==> src/rtl/reg_writeback_pkg.sv <==
// Shared writeback definitions: default widths, the result record exchanged
// between the ALU, the load unit and the writeback stage, and arbiter selections.
package reg_writeback_pkg;

  localparam int unsigned DATA_W_DFLT = 32;
  localparam int unsigned ADDR_W_DFLT = 4;

  typedef struct packed {
    logic [ADDR_W_DFLT-1:0] addr;
    logic [DATA_W_DFLT-1:0] data;
  } wb_result_t;

  typedef enum logic [1:0] {
    SEL_NONE,
    SEL_ALU_FORCED,
    SEL_LOAD,
    SEL_ALU
  } wb_sel_e;

endpackage

==> src/rtl/reg_writeback_if.sv <==
// Result handshakes, issue notification, scoreboard and register-set write port.
interface reg_writeback_if
  import reg_writeback_pkg::*;
#(
  parameter int unsigned DATA_W = DATA_W_DFLT,
  parameter int unsigned ADDR_W = ADDR_W_DFLT
);
  localparam int unsigned NUM_REGS = 1 << ADDR_W;

  logic              alu_valid;
  logic              alu_ready;
  logic [ADDR_W-1:0] alu_addr;
  logic [DATA_W-1:0] alu_data;
  logic              ld_valid;
  logic              ld_ready;
  logic [ADDR_W-1:0] ld_addr;
  logic [DATA_W-1:0] ld_data;
  logic              issue_valid;
  logic [ADDR_W-1:0] issue_addr;
  logic [NUM_REGS-1:0] pending;
  logic              writeEnable;
  logic [ADDR_W-1:0] writeAddress;
  logic [DATA_W-1:0] writeData;

  modport master (
    output alu_valid, alu_addr, alu_data, ld_valid, ld_addr, ld_data,
           issue_valid, issue_addr,
    input  alu_ready, ld_ready, pending, writeEnable, writeAddress, writeData
  );

  modport slave (
    input  alu_valid, alu_addr, alu_data, ld_valid, ld_addr, ld_data,
           issue_valid, issue_addr,
    output alu_ready, ld_ready, pending, writeEnable, writeAddress, writeData
  );

endinterface

==> src/rtl/reg_writeback_wb_fifo.sv <==
// Synchronous FIFO without fall-through; full/empty decode from the registered count.
module wb_fifo #(
  parameter  int unsigned WIDTH = 36,
  parameter  int unsigned DEPTH = 2,
  localparam int unsigned PW    = $clog2(DEPTH),
  localparam int unsigned CW    = PW + 1
) (
  input  logic             clk,
  input  logic             rst_n,
  input  logic             i_push,
  input  logic [WIDTH-1:0] i_wdata,
  input  logic             i_pop,
  output logic [WIDTH-1:0] o_rdata,
  output logic             o_full,
  output logic             o_empty,
  output logic [CW-1:0]    o_count
);

  logic [WIDTH-1:0] r_mem [DEPTH];
  logic [PW:0]      r_wr_ptr;
  logic [PW:0]      r_rd_ptr;
  logic [CW-1:0]    r_count;
  logic             w_do_push;
  logic             w_do_pop;

  assign o_full    = (r_count == CW'(DEPTH));
  assign o_empty   = (r_count == '0);
  assign o_count   = r_count;
  assign w_do_push = i_push && !o_full;
  assign w_do_pop  = i_pop && !o_empty;
  assign o_rdata   = r_mem[r_rd_ptr[PW-1:0]];

  always_ff @(posedge clk or negedge rst_n) begin
    if (!rst_n) begin
      r_wr_ptr <= '0;
      r_rd_ptr <= '0;
      r_count  <= '0;
    end else begin
      if (w_do_push) r_wr_ptr <= r_wr_ptr + 1'b1;
      if (w_do_pop)  r_rd_ptr <= r_rd_ptr + 1'b1;
      case ({w_do_push, w_do_pop})
        2'b10:   r_count <= r_count + 1'b1;
        2'b01:   r_count <= r_count - 1'b1;
        default: r_count <= r_count;
      endcase
    end
  end

  always_ff @(posedge clk) begin
    if (w_do_push) r_mem[r_wr_ptr[PW-1:0]] <= i_wdata;
  end

endmodule

==> src/rtl/reg_writeback.sv <==
// Writeback stage: merges buffered ALU results and priority loads onto the single
// register-set write port, and tracks in-flight destinations in a pending scoreboard.
module reg_writeback
  import reg_writeback_pkg::*;
#(
  parameter int unsigned DATA_W         = DATA_W_DFLT,
  parameter int unsigned ADDR_W         = ADDR_W_DFLT,
  parameter int unsigned ALU_FIFO_DEPTH = 2
) (
  input  logic clk,
  input  logic reset,
  reg_writeback_if.slave wb
);

  localparam int unsigned NUM_REGS = 1 << ADDR_W;
  localparam int unsigned FW       = ADDR_W + DATA_W;
  localparam int unsigned CW       = $clog2(ALU_FIFO_DEPTH) + 1;

  logic [FW-1:0]       w_alu_head;
  logic                w_full;
  logic                w_empty;
  logic [CW-1:0]       w_count;
  logic                w_push;
  logic                w_pop;
  wb_sel_e             w_sel;
  logic [NUM_REGS-1:0] w_set;
  logic [NUM_REGS-1:0] w_clr;

  logic                r_we;
  logic [ADDR_W-1:0]   r_addr;
  logic [DATA_W-1:0]   r_data;
  logic [NUM_REGS-1:0] r_pending;

  wb_fifo #(
    .WIDTH (FW),
    .DEPTH (ALU_FIFO_DEPTH)
  ) u_alu_fifo (
    .clk     (clk),
    .rst_n   (reset),
    .i_push  (w_push),
    .i_wdata ({wb.alu_addr, wb.alu_data}),
    .i_pop   (w_pop),
    .o_rdata (w_alu_head),
    .o_full  (w_full),
    .o_empty (w_empty),
    .o_count (w_count)
  );

  // Both readies depend only on the registered FIFO count, never on the valids.
  assign wb.alu_ready = !w_full;
  assign wb.ld_ready  = !w_full;
  assign w_push       = wb.alu_valid && !w_full;

  always_comb begin
    w_sel = SEL_NONE;
    if (w_full && !w_empty)  w_sel = SEL_ALU_FORCED;
    else if (wb.ld_valid)    w_sel = SEL_LOAD;
    else if (w_count != '0)  w_sel = SEL_ALU;
  end

  assign w_pop = (w_sel == SEL_ALU_FORCED) || (w_sel == SEL_ALU);
  assign w_set = wb.issue_valid ? (NUM_REGS'(1) << wb.issue_addr) : '0;
  assign w_clr = r_we ? (NUM_REGS'(1) << r_addr) : '0;

  always_ff @(posedge clk or negedge reset) begin
    if (!reset) begin
      r_we      <= 1'b0;
      r_addr    <= '0;
      r_data    <= '0;
      r_pending <= '0;
    end else begin
      case (w_sel)
        SEL_LOAD: begin
          r_we   <= 1'b1;
          r_addr <= wb.ld_addr;
          r_data <= wb.ld_data;
        end
        SEL_ALU, SEL_ALU_FORCED: begin
          r_we   <= 1'b1;
          r_addr <= w_alu_head[FW-1:DATA_W];
          r_data <= w_alu_head[DATA_W-1:0];
        end
        default: r_we <= 1'b0;
      endcase
      // Set after clear: a new producer issued on the commit edge keeps its bit.
      r_pending <= (r_pending & ~w_clr) | w_set;
    end
  end

  assign wb.writeEnable  = r_we;
  assign wb.writeAddress = r_addr;
  assign wb.writeData    = r_data;
  assign wb.pending      = r_pending;

endmodule
==> src/flat_wrapper.sv <==
// flat-port wrapper written by rule: the top's interface ports become plain ports
module reg_writeback_flat import reg_writeback_pkg::*;
#(
  parameter int unsigned DATA_W         = DATA_W_DFLT,
  parameter int unsigned ADDR_W         = ADDR_W_DFLT,
  parameter int unsigned ALU_FIFO_DEPTH = 2
)
  (clk, reset, wb_alu_valid, wb_alu_addr, wb_alu_data, wb_ld_valid, wb_ld_addr, wb_ld_data, wb_issue_valid, wb_issue_addr, wb_alu_ready, wb_ld_ready, wb_pending, wb_writeEnable, wb_writeAddress, wb_writeData);
  reg_writeback_if #(.DATA_W(DATA_W), .ADDR_W(ADDR_W)) wb_i ();
  input  logic clk;
  input  logic reset;
  input wire logic [$bits(wb_i.alu_valid)-1:0] wb_alu_valid;
  input wire logic [$bits(wb_i.alu_addr)-1:0] wb_alu_addr;
  input wire logic [$bits(wb_i.alu_data)-1:0] wb_alu_data;
  input wire logic [$bits(wb_i.ld_valid)-1:0] wb_ld_valid;
  input wire logic [$bits(wb_i.ld_addr)-1:0] wb_ld_addr;
  input wire logic [$bits(wb_i.ld_data)-1:0] wb_ld_data;
  input wire logic [$bits(wb_i.issue_valid)-1:0] wb_issue_valid;
  input wire logic [$bits(wb_i.issue_addr)-1:0] wb_issue_addr;
  output wire logic [$bits(wb_i.alu_ready)-1:0] wb_alu_ready;
  output wire logic [$bits(wb_i.ld_ready)-1:0] wb_ld_ready;
  output wire logic [$bits(wb_i.pending)-1:0] wb_pending;
  output wire logic [$bits(wb_i.writeEnable)-1:0] wb_writeEnable;
  output wire logic [$bits(wb_i.writeAddress)-1:0] wb_writeAddress;
  output wire logic [$bits(wb_i.writeData)-1:0] wb_writeData;
  assign wb_i.alu_valid = wb_alu_valid;
  assign wb_i.alu_addr = wb_alu_addr;
  assign wb_i.alu_data = wb_alu_data;
  assign wb_i.ld_valid = wb_ld_valid;
  assign wb_i.ld_addr = wb_ld_addr;
  assign wb_i.ld_data = wb_ld_data;
  assign wb_i.issue_valid = wb_issue_valid;
  assign wb_i.issue_addr = wb_issue_addr;
  assign wb_alu_ready = wb_i.alu_ready;
  assign wb_ld_ready = wb_i.ld_ready;
  assign wb_pending = wb_i.pending;
  assign wb_writeEnable = wb_i.writeEnable;
  assign wb_writeAddress = wb_i.writeAddress;
  assign wb_writeData = wb_i.writeData;
  reg_writeback #(.DATA_W(DATA_W), .ADDR_W(ADDR_W), .ALU_FIFO_DEPTH(ALU_FIFO_DEPTH)) u_core (.clk(clk), .reset(reset), .wb(wb_i));
endmodule
==> config.mk <==
export PLATFORM = asap7
export DESIGN_NAME = reg_writeback_flat
export DESIGN_NICKNAME = d
export VERILOG_FILES = /design/src/rtl/reg_writeback_pkg.sv /design/src/rtl/reg_writeback_if.sv /design/src/rtl/reg_writeback_wb_fifo.sv /design/src/rtl/reg_writeback.sv /design/src/flat_wrapper.sv
export SDC_FILE = /design/constraint.sdc
export NUM_CORES = 1
export LEC_CHECK = 0
export ABC_AREA = 1
export ABC_CLOCK_PERIOD_IN_PS = 210
export BUFFER_PORTS_ARGS = -buffer_cell BUFx2_ASAP7_75t_R
export CORE_ASPECT_RATIO = 0.5
export CORE_MARGIN = 1
export CORE_UTILIZATION = 35
export CORNER = BC
export DETAILED_ROUTE_END_ITERATION = 6
export PLACE_DENSITY = 0.67
export SKIP_LAST_GASP = 1
export SYNTH_ARGS = -nofsm -noshare
export SYNTH_HDL_FRONTEND = slang
export SYNTH_SLANG_ARGS = --single-unit
export TNS_END_PERCENT = 30
==> constraint.sdc <==
# times in ps, capacitances in fF
create_clock -name clk -period 210 [get_ports clk]
set_clock_uncertainty 5 [all_clocks]
set_input_delay 42 -clock clk [delete_from_list [all_inputs] [get_ports clk]]
set_output_delay 42 -clock clk [all_outputs]
set_load 2 [all_outputs]
==> results.cfg, run 1 <==
[outcome]
status = finished, violations left
violations = setup timing

[min_path]
min_path_type = primary input to register

[sta]
slew_viol_final = 0
max_freq_ghz = 4.759
setup_violations = 1
rsz0062_at_grt = true
period_needed_ps = 210.1
maxSlewHeadroom_pct = 74.16
final_hold_viol_count = 0
worstMarginPinSlew_ps = 82.70
worst_slack_ps = -0.1227
period_share_pct = 100.1

[floorplan]
die_h_um = 14.13
initial_core_util_pct = 35.82
die_w_um = 26.25
ios = 136
fp-row-count = 44
die-area_um2 = 370.9
core_um2 = 287.4

[place]
place_area_um2 = 116.4
hpwl_mm = 1.630
portBuffers = 135
dp.cells = 1069
gp_congestion = 0.5434

[cells_and_area]
stdcell_count = 1178
final_cell_mix = OAI21x1 (228), BUFx2 (211), INVx1 (172), NAND2x1 (124), DFFHQNx1 (72)
areaGrowthSynthToFinish_pct = 26.06
diodes = 0
finalNetCount = 1158
final_design_area_no_fill_um2 = 129.8
layout_commonest_cell = OAI21x1
layout-drive-gt1-share_pct = 27.34

[routing]
wl_m4_um = 124
ant_nets = 0
wl_mm = 2.225
dr.pass1.iters = 4
drt_iter0_markers = 92
route.vias.total = 7552
viasPerCell = 6.411
drcViolationCount = 0
wl_m3_mm = 1.154
wl_m2_um = 824
wl_per_cell_um = 1.889

[clocking]
cts.htree.levels = 4
root_buffer = BUFx8
clk_path_buf_depth = 2
cts_tree = done
clk_latency_ps = 59
cts_buffers = 17
clk_pin_slew_ps = 9
cts_sinks = 129

[grt]
grt_pass1_vias = 7458
grtUsageTotal_pct = 7.644
grt-ovfl-total = 0
grt_max_degree = 39
grt_pass1_wl_mm = 3.617

[synth]
synthTopCellsByArea = OAI21x1 (26%), DFFASRHQNx1 (21%), DFFHQNx1 (20%)
synth_warnings = 1
syn_area_per_cell_um2 = 0.1271
netlist.area_leader.share_pct = 25.83
syn_area_um2 = 102.9
yosysSeqAreaShare_pct = 41.38
yosys.area.top_type = OAI21x1
synth_cell_types = 23
synth_seq_cells = 129
synthCells = 810

[power]
fin_total_pwr_uw = 5780
p_leak_uw = 0.06770
p_per_area_mw_per_mm2 = 44540
ir_worst_vdd_mv = 11.85

[setup_path]
critPathCaptureType = output pin
worstSetupPathType = register to output pin
crit_arrival_ps = 163
crit_path_max_fanout = 4
worstSetupStartpointType = register
cp.required_ps = 163

[run]
max_cap_viol_count = 0
[stage by stage]
stage	setup TNS [ps]	hold slack, ps	utilization [%]	setup slack (ps)
finish	-0.1227	3.603	45.16	-0.1227
global route	-16.72	2.201	45.16	-5.992
CTS	-2.644	0.8223	45.09	-1.342
detailed placement	0	37.04	40.51	21.61
global placement	0	36.71	40.51	25.47
floorplan	0	20.10	-	35.24
[path summary, 6_finish.rpt]
kind	start	endpoint	slack [ps]	cells after the start
min in group asynchronous	reset	u_core.wb.writeData[1]	10	3
worst max register to register	u_core.u_alu_fifo.o_count[0]	u_core.wb.writeData[17]	15	5
max in group asynchronous	reset	u_core.wb.pending[5]	168	3
worst min register to register	u_core.u_alu_fifo.r_mem[0][9]	u_core.u_alu_fifo.r_mem[0][9]	37	3
worst min-delay path	wb_issue_addr[1]	u_core.wb.pending[13]	4	3
worst max-delay path	u_core.u_alu_fifo.o_count[1]	wb_ld_ready	-0.1	3
[final cells by class]
class / count / area [um2]
well taps: 88 / 2.566
multi-input cells: 457 / 48.13
fillers: 1425 / 157.6
inverters: 177 / 7.829
tie cells: 57 / 2.493
clock buffers: 27 / 7.275
flip-flops and latches: 129 / 42.60
clock inverters: 5 / 0.4228
repair buffers: 238 / 18.46
[synthesized netlist by cell type, drive strengths merged]
cell / number
OR3: 8
DFFHQN: 72
NAND2: 129
AND2: 15
AOI21: 29
AND3: 8
OAI21: 228
AO21: 3
XOR2: 2
TIEHI: 1
NOR2: 27
AOI22: 1
INV: 177
OR4: 7
BUF: 46
DFFASRHQN: 57
[worst max-delay path, cell delays in order (launching register included)]
cell and delay, ps:
DFFASRHQNx1 51, INVx2 14, NAND2x2 17, BUFx2 21
[what timing repair did]
action / CTS / global route
hold buffers: 75 / 0
endpoints found under the setup margin: 4 / 4
endpoints found under the hold margin: 121 / 0
setup buffers: 0 / 2
gates resized for setup: 1 / 0
[kinds of logic (layout without fill, tap and decap cells)]
family                    count (synthesis)  after routing  synth area share (%)
and+or+nand+nor                         194            194                 16.92
AOI/OAI and AO/OA                       261            261                 29.51
other                                     1             57               0.04249
buffers and inverters                   223            447                 11.83
xor gates and xnor gates                  2              2                0.3116
DFF                                     129            129                 41.38
[flip-flops by register name, indices dropped and copies added (netlist names)]
signal,flops
u_core.u_alu_fifo.r_wr_ptr,1
u_core.u_alu_fifo.o_count,2
u_core.u_alu_fifo.r_mem,72
u_core.u_alu_fifo.r_rd_ptr,1
u_core.wb.writeAddress,4
u_core.wb.writeData,32
u_core.wb.pending,16
u_core.wb.writeEnable,1
[routing by layer]
layer	part of all wire [%]	global-route usage (%)	vias to the layer above
M1	-	-	2986
M2	37	15.53	4118
M3	52	16.63	315
M4	5.6	2.158	133
M5	5.4	2.700	0
M6	0	0	0
M7	0	0	-
[power by group]
group | switching [uW] | internal [uW]
Sequential | 198 | 1650
Combinational | 1620 | 867
Clock | 456 | 990
Total | 2280 | 3500
No activity file was read; power rests on OpenSTA's default activity.
==> run 2, diff against run 1 <==
Settings changed: REMOVE_ABC_BUFFERS set to 1.
==> run 2 against run 1 <==
- the run still ends with setup timing unresolved
- flip-flop and latch count unchanged
- via count up 1.4%
- die area unchanged
- combinational power about the same
- first-iteration DRC count up 27%
==> results.cfg, run 2 (same netlist as run 1, synthesis figures left out) <==
[outcome]
violations = setup timing
status = finished, violations left

[place]
post-place-ws_ps = 8.552
gp_congestion = 0.5664
hpwl_mm = 1.604
dp.cells = 1071
portBuffers = 135

[setup_path]
critPathSlowestCell = DFFASRHQNx1
slowest_delay_ps = 45
crit_family = flip-flops
path_common_cell = NAND2x2
worstSetupStartpointType = register
reg2regPathDepth = 5
crit_path_max_fanout = 57
cp.required_ps = 248
r2r_slack_ps = -4
worstSetupPathType = register to register
critPathCaptureType = register
critical_path_buf_inv_count = 2
worstReg2RegEnd = u_core.u_alu_fifo.r_wr_ptr[0]
r2r-start = u_core.u_alu_fifo.o_count[0]
path_cells = BUFx3 > NAND2x2 > NAND2x2 > BUFx10 > XOR2x2
crit_arrival_ps = 252

[cells_and_area]
diodes = 0
multi_input_area_um2 = 48.13
nFillCells = 1414
fin_util_pct = 45.44
layout-drive-gt1-share_pct = 27.88
largest_reg_flops = 72
final_cell_mix = OAI21x1 (228), BUFx2 (212), INVx1 (169), NAND2x1 (124), DFFHQNx1 (72)
layout_commonest_cell = OAI21x1
stdcell_count = 1182
areaGrowthSynthToFinish_pct = 26.87
ff_latch_area_um2 = 42.60
finalNetCount = 1163

[grt]
grt_pass1_vias = 7497
grtUsageTotal_pct = 7.533
grt_max_degree = 58
grt-ovfl-total = 0
grt_pass1_wl_mm = 3.536

[routing]
route.vias.total = 7659
viasPerCell = 6.480
drcViolationCount = 0
drt_iter0_markers = 117
ant_nets = 0
dr.pass1.iters = 3
wl_per_cell_um = 1.854
wl_mm = 2.191

[sta]
rsz0062_at_grt = true
setup_violations = 1
slew_viol_final = 0
period_needed_ps = 213.9
maxSlewHeadroom_pct = 59.56
worst_slack_ps = -3.918
final_hold_viol_count = 0
worstMarginPinSlew_ps = 129.4
period_share_pct = 101.9
max_freq_ghz = 4.675
holdWs_ps = 2.819

[floorplan]
die_h_um = 14.13
ios = 136
die-area_um2 = 370.9
die_w_um = 26.25
fp-row-count = 44
initial_core_util_pct = 35.82
core_um2 = 287.4

[min_path]
hp-start = wb_issue_addr[1]
min_path_type = primary input to register
worstHoldPathCells = 3
whs_endpoint = u_core.wb.pending[13]

[clocking]
root_buffer = BUFx8
cts_tree = done
cts_sinks = 129
clk_latency_ps = 61
cts.htree.levels = 4
clk_pin_slew_ps = 9
clk_path_buf_depth = 2
cts_buffers = 17

[power]
p_per_area_mw_per_mm2 = 44810
p_leak_uw = 0.06877
ir_worst_vdd_mv = 14.07

[run]
max_cap_viol_count = 0
==> run 2: changes by cell type in the layout (fill, tap and decap cells not counted), moves of 2 or more <==
| cell | before | now |
|---|---|---|
| BUFx3 | 16 | 22 |
| INVx5 | 3 | 1 |
| BUFx4 | 2 | 0 |
| BUFx6f | 12 | 10 |
| INVx2 | 6 | 8 |
| INVx1 | 172 | 169 |
==> run 2: worst max path at each step <==
stage                                       start                             to  slack (ps)  depth (start not counted)
finish               u_core.u_alu_fifo.o_count[0]  u_core.u_alu_fifo.r_wr_ptr[0]          -4                          5
global route         u_core.u_alu_fifo.o_count[0]  u_core.u_alu_fifo.r_wr_ptr[0]          -4                          5
CTS                     u_core.wb.writeAddress[0]             wb_writeAddress[0]          -3                          2
detailed placement   u_core.u_alu_fifo.o_count[1]  u_core.u_alu_fifo.r_wr_ptr[0]           9                          5
global placement     u_core.u_alu_fifo.o_count[1]  u_core.u_alu_fifo.r_wr_ptr[0]          11                          5
floorplan           u_core.u_alu_fifo.r_wr_ptr[0]  u_core.u_alu_fifo.r_mem[1][0]        -236                          3
==> run 2: stage by stage <==
| stage | power (uW) | cell area, um2 | setup TNS, ps |
|---|---|---|---|
| final | 5852 | 130.6 | -3.918 |
| after global routing | 6068 | 130.6 | -7.495 |
| after CTS | 5875 | 130.0 | -7.411 |
| after detailed placement | 4333 | 116.5 | 0 |
| after global placement | 4302 | 116.5 | 0 |
| after floorplan | 3774 | 101.0 | -18059 |
==> run 2: area by class of cell <==
type                            count  area share, %
Multi-Input combinational cell    457          36.85
Sequential cell                   129          32.62
Timing Repair Buffer              243          14.47
Inverter                          177          6.017
Clock buffer                       27          5.894
Tap cell                           88          1.965
Tie cell                           57          1.909
Clock inverter                      4         0.2791
==> run 2: power by group <==
part | switching, uW | leakage (uW) | internal, uW
registers | 201 | 0.0179 | 1650
clock network | 457 | 0.00796 | 1060
logic | 1610 | 0.0429 | 877
==> run 2: tightest hold or removal path, stage by stage <==
cell and delay (ps):
BUFx2 16, OR4x1 14, NAND2x1 6
==> run 2: what timing repair did <==
item / in CTS / in global routing
resized for setup: 1 / 4
endpoints found under the setup margin: 5 / 6
setup buffers: 0 / 5
cloned: 0 / 0
hold buffers: 74 / 1
hold endpoints to repair: 129 / 1
pin swaps: 0 / 2
==> run 2: metal layers <==
layer | GRT usage (%) | vias up | wire (um)
M1 | - | 2995 | -
M2 | 15.87 | 4170 | 828
M3 | 15.60 | 353 | 1097
M4 | 2.385 | 137 | 152
M5 | 2.790 | 4 | 112
M6 | 0 | 0 | 0
M7 | 0 | - | 0
==> run 3, diff against run 2 <==
Settings changed: PLACE_DENSITY 0.67 to 0.55.
==> run 3 against run 2 <==
- the run now ends clean
- cell count is essentially flat
- flip-flop and latch count is the same
- design area grew 0.28%
- count of clock-buffer cells in the layout is the same
- critical path depth shrank 3
- die area is the same
- combinational power is essentially flat
- sequential share of layout area shrank 0.091 points
- via count shrank 3.3%
- register-to-register slack gained 16 ps
- first-iteration DRC count shrank 26%
- clock power grew 5%
==> results.cfg, run 3 (same netlist as run 1, synthesis figures left out) <==
[routing]
drcViolationCount = 0
drt_iter0_markers = 86
wl_mm = 2.206
wl_per_cell_um = 1.868
wl_m3_mm = 1.091
wl_m4_um = 132
dr.pass1.iters = 3
viasPerCell = 6.273
ant_nets = 0
route.vias.total = 7408
wl_m2_um = 879

[cells_and_area]
areaGrowthSynthToFinish_pct = 27.22
stdcell_count = 1181
largest_reg_flops = 72
nFillCells = 1495
layout-drive-gt1-share_pct = 27.72
finalNetCount = 1161
diodes = 0
final_cell_mix = OAI21x1 (228), BUFx2 (211), INVx1 (170), NAND2x1 (124), DFFHQNx1 (72)
layout_commonest_cell = OAI21x1
fin_util_pct = 45.57

[sta]
max_freq_ghz = 4.809
slew_viol_final = 0
period_share_pct = 99.03
setup_violations = 0
rsz0062_at_grt = true
final_hold_viol_count = 0
worstMarginPinSlew_ps = 111.8
maxSlewHeadroom_pct = 65.07
tns_ps = 0
period_needed_ps = 208.0

[power]
p_per_area_mw_per_mm2 = 45180
fin_total_pwr_uw = 5917
ir_worst_vdd_mv = 10.82
p_leak_uw = 0.06919

[place]
hpwl_mm = 1.638
dp.cells = 1074
gp_congestion = 0.5574
portBuffers = 135

[floorplan]
die_w_um = 26.25
fp-row-count = 44
core_um2 = 287.4
die_h_um = 14.13
die-area_um2 = 370.9
ios = 136
initial_core_util_pct = 35.82

[clocking]
clk_latency_ps = 60
cts_buffers = 17
root_buffer = BUFx8
cts.htree.levels = 4
postCtsSetupBuffers = 0
clk_pin_slew_ps = 10
cts_sinks = 129
cts_tree = done
clk_path_buf_depth = 2

[grt]
grt-ovfl-total = 0
grtUsageTotal_pct = 7.728
grt_pass1_vias = 7451
grt_pass1_wl_mm = 3.621
grt_max_degree = 42

[outcome]
status = finished clean

[setup_path]
worstSetupPathType = register to output pin
crit_arrival_ps = 161
cp.required_ps = 163
crit_path_max_fanout = 7
worstSetupStartpointType = register
critPathCaptureType = output pin

[run]
max_cap_viol_count = 0

[min_path]
min_path_type = primary input to register
run 3: per-layer routing:
layer	share of wire [%]	global-route usage (%)	up-vias
M1	-	-	2992
M2	40	16.57	4003
M3	49	15.88	289
M4	6.0	2.416	124
M5	4.6	2.722	0
M6	0	0	0
M7	0	0	-
run 3: where the power goes:
part / leakage, uW / total [uW] / internal, uW / switching [uW]
combinational: 0.0428 / 2470 / 870 / 1600
sequential: 0.0179 / 1850 / 1650 / 200
clock: 0.00849 / 1600 / 1120 / 477
run 3: cell type report:
class	count	area [um2]	area share, %
Multi-Input combinational cell	457	48.13	36.75
Sequential cell	129	42.60	32.53
Timing Repair Buffer	241	18.78	14.34
Clock buffer	27	8.063	6.156
Inverter	177	7.844	5.989
Tap cell	88	2.566	1.959
Tie cell	57	2.493	1.904
Clock inverter	5	0.4957	0.3785
run 3: stage by stage:
stage          area, um2  hold WS (ps)  setup WS (ps)
2_1_floorplan      101.0         20.10         -235.7
3_3_place_gp       116.9         36.70          21.58
3_5_place_dp       116.9         37.07          19.14
4_1_cts            131.0        0.2677         -1.503
5_1_grt            131.0        0.6566         -2.731
6_report           131.0         3.057          2.039
run 3: worst max-delay path: stages (launching register included):
cell and delay, ps:
DFFASRHQNx1 58, INVx1 23, BUFx2 20
run 3: timing repair:
| item | in CTS | in global routing |
|---|---|---|
| hold buffers | 75 | 0 |
| pin swaps | 0 | 0 |
| endpoints found under the setup margin | 2 | 2 |
| gates resized for setup | 1 | 1 |
| endpoints found under the hold margin | 116 | 0 |
run 3: worst paths after layout:
path	from	end	slack (ps)	depth (start not counted)
worst min-delay path	wb_alu_data[1]	u_core.u_alu_fifo.r_mem[1][1]	3	4
worst max-delay path	u_core.wb.writeAddress[1]	wb_writeAddress[1]	2	2
worst max register to register	u_core.u_alu_fifo.o_count[1]	u_core.wb.writeData[24]	12	6
max in group asynchronous	reset	u_core.wb.writeAddress[3]	162	3
min in group asynchronous	reset	u_core.u_alu_fifo.r_wr_ptr[0]	7	3
worst min register to register	u_core.u_alu_fifo.r_mem[0][28]	u_core.u_alu_fifo.r_mem[0][28]	37	3
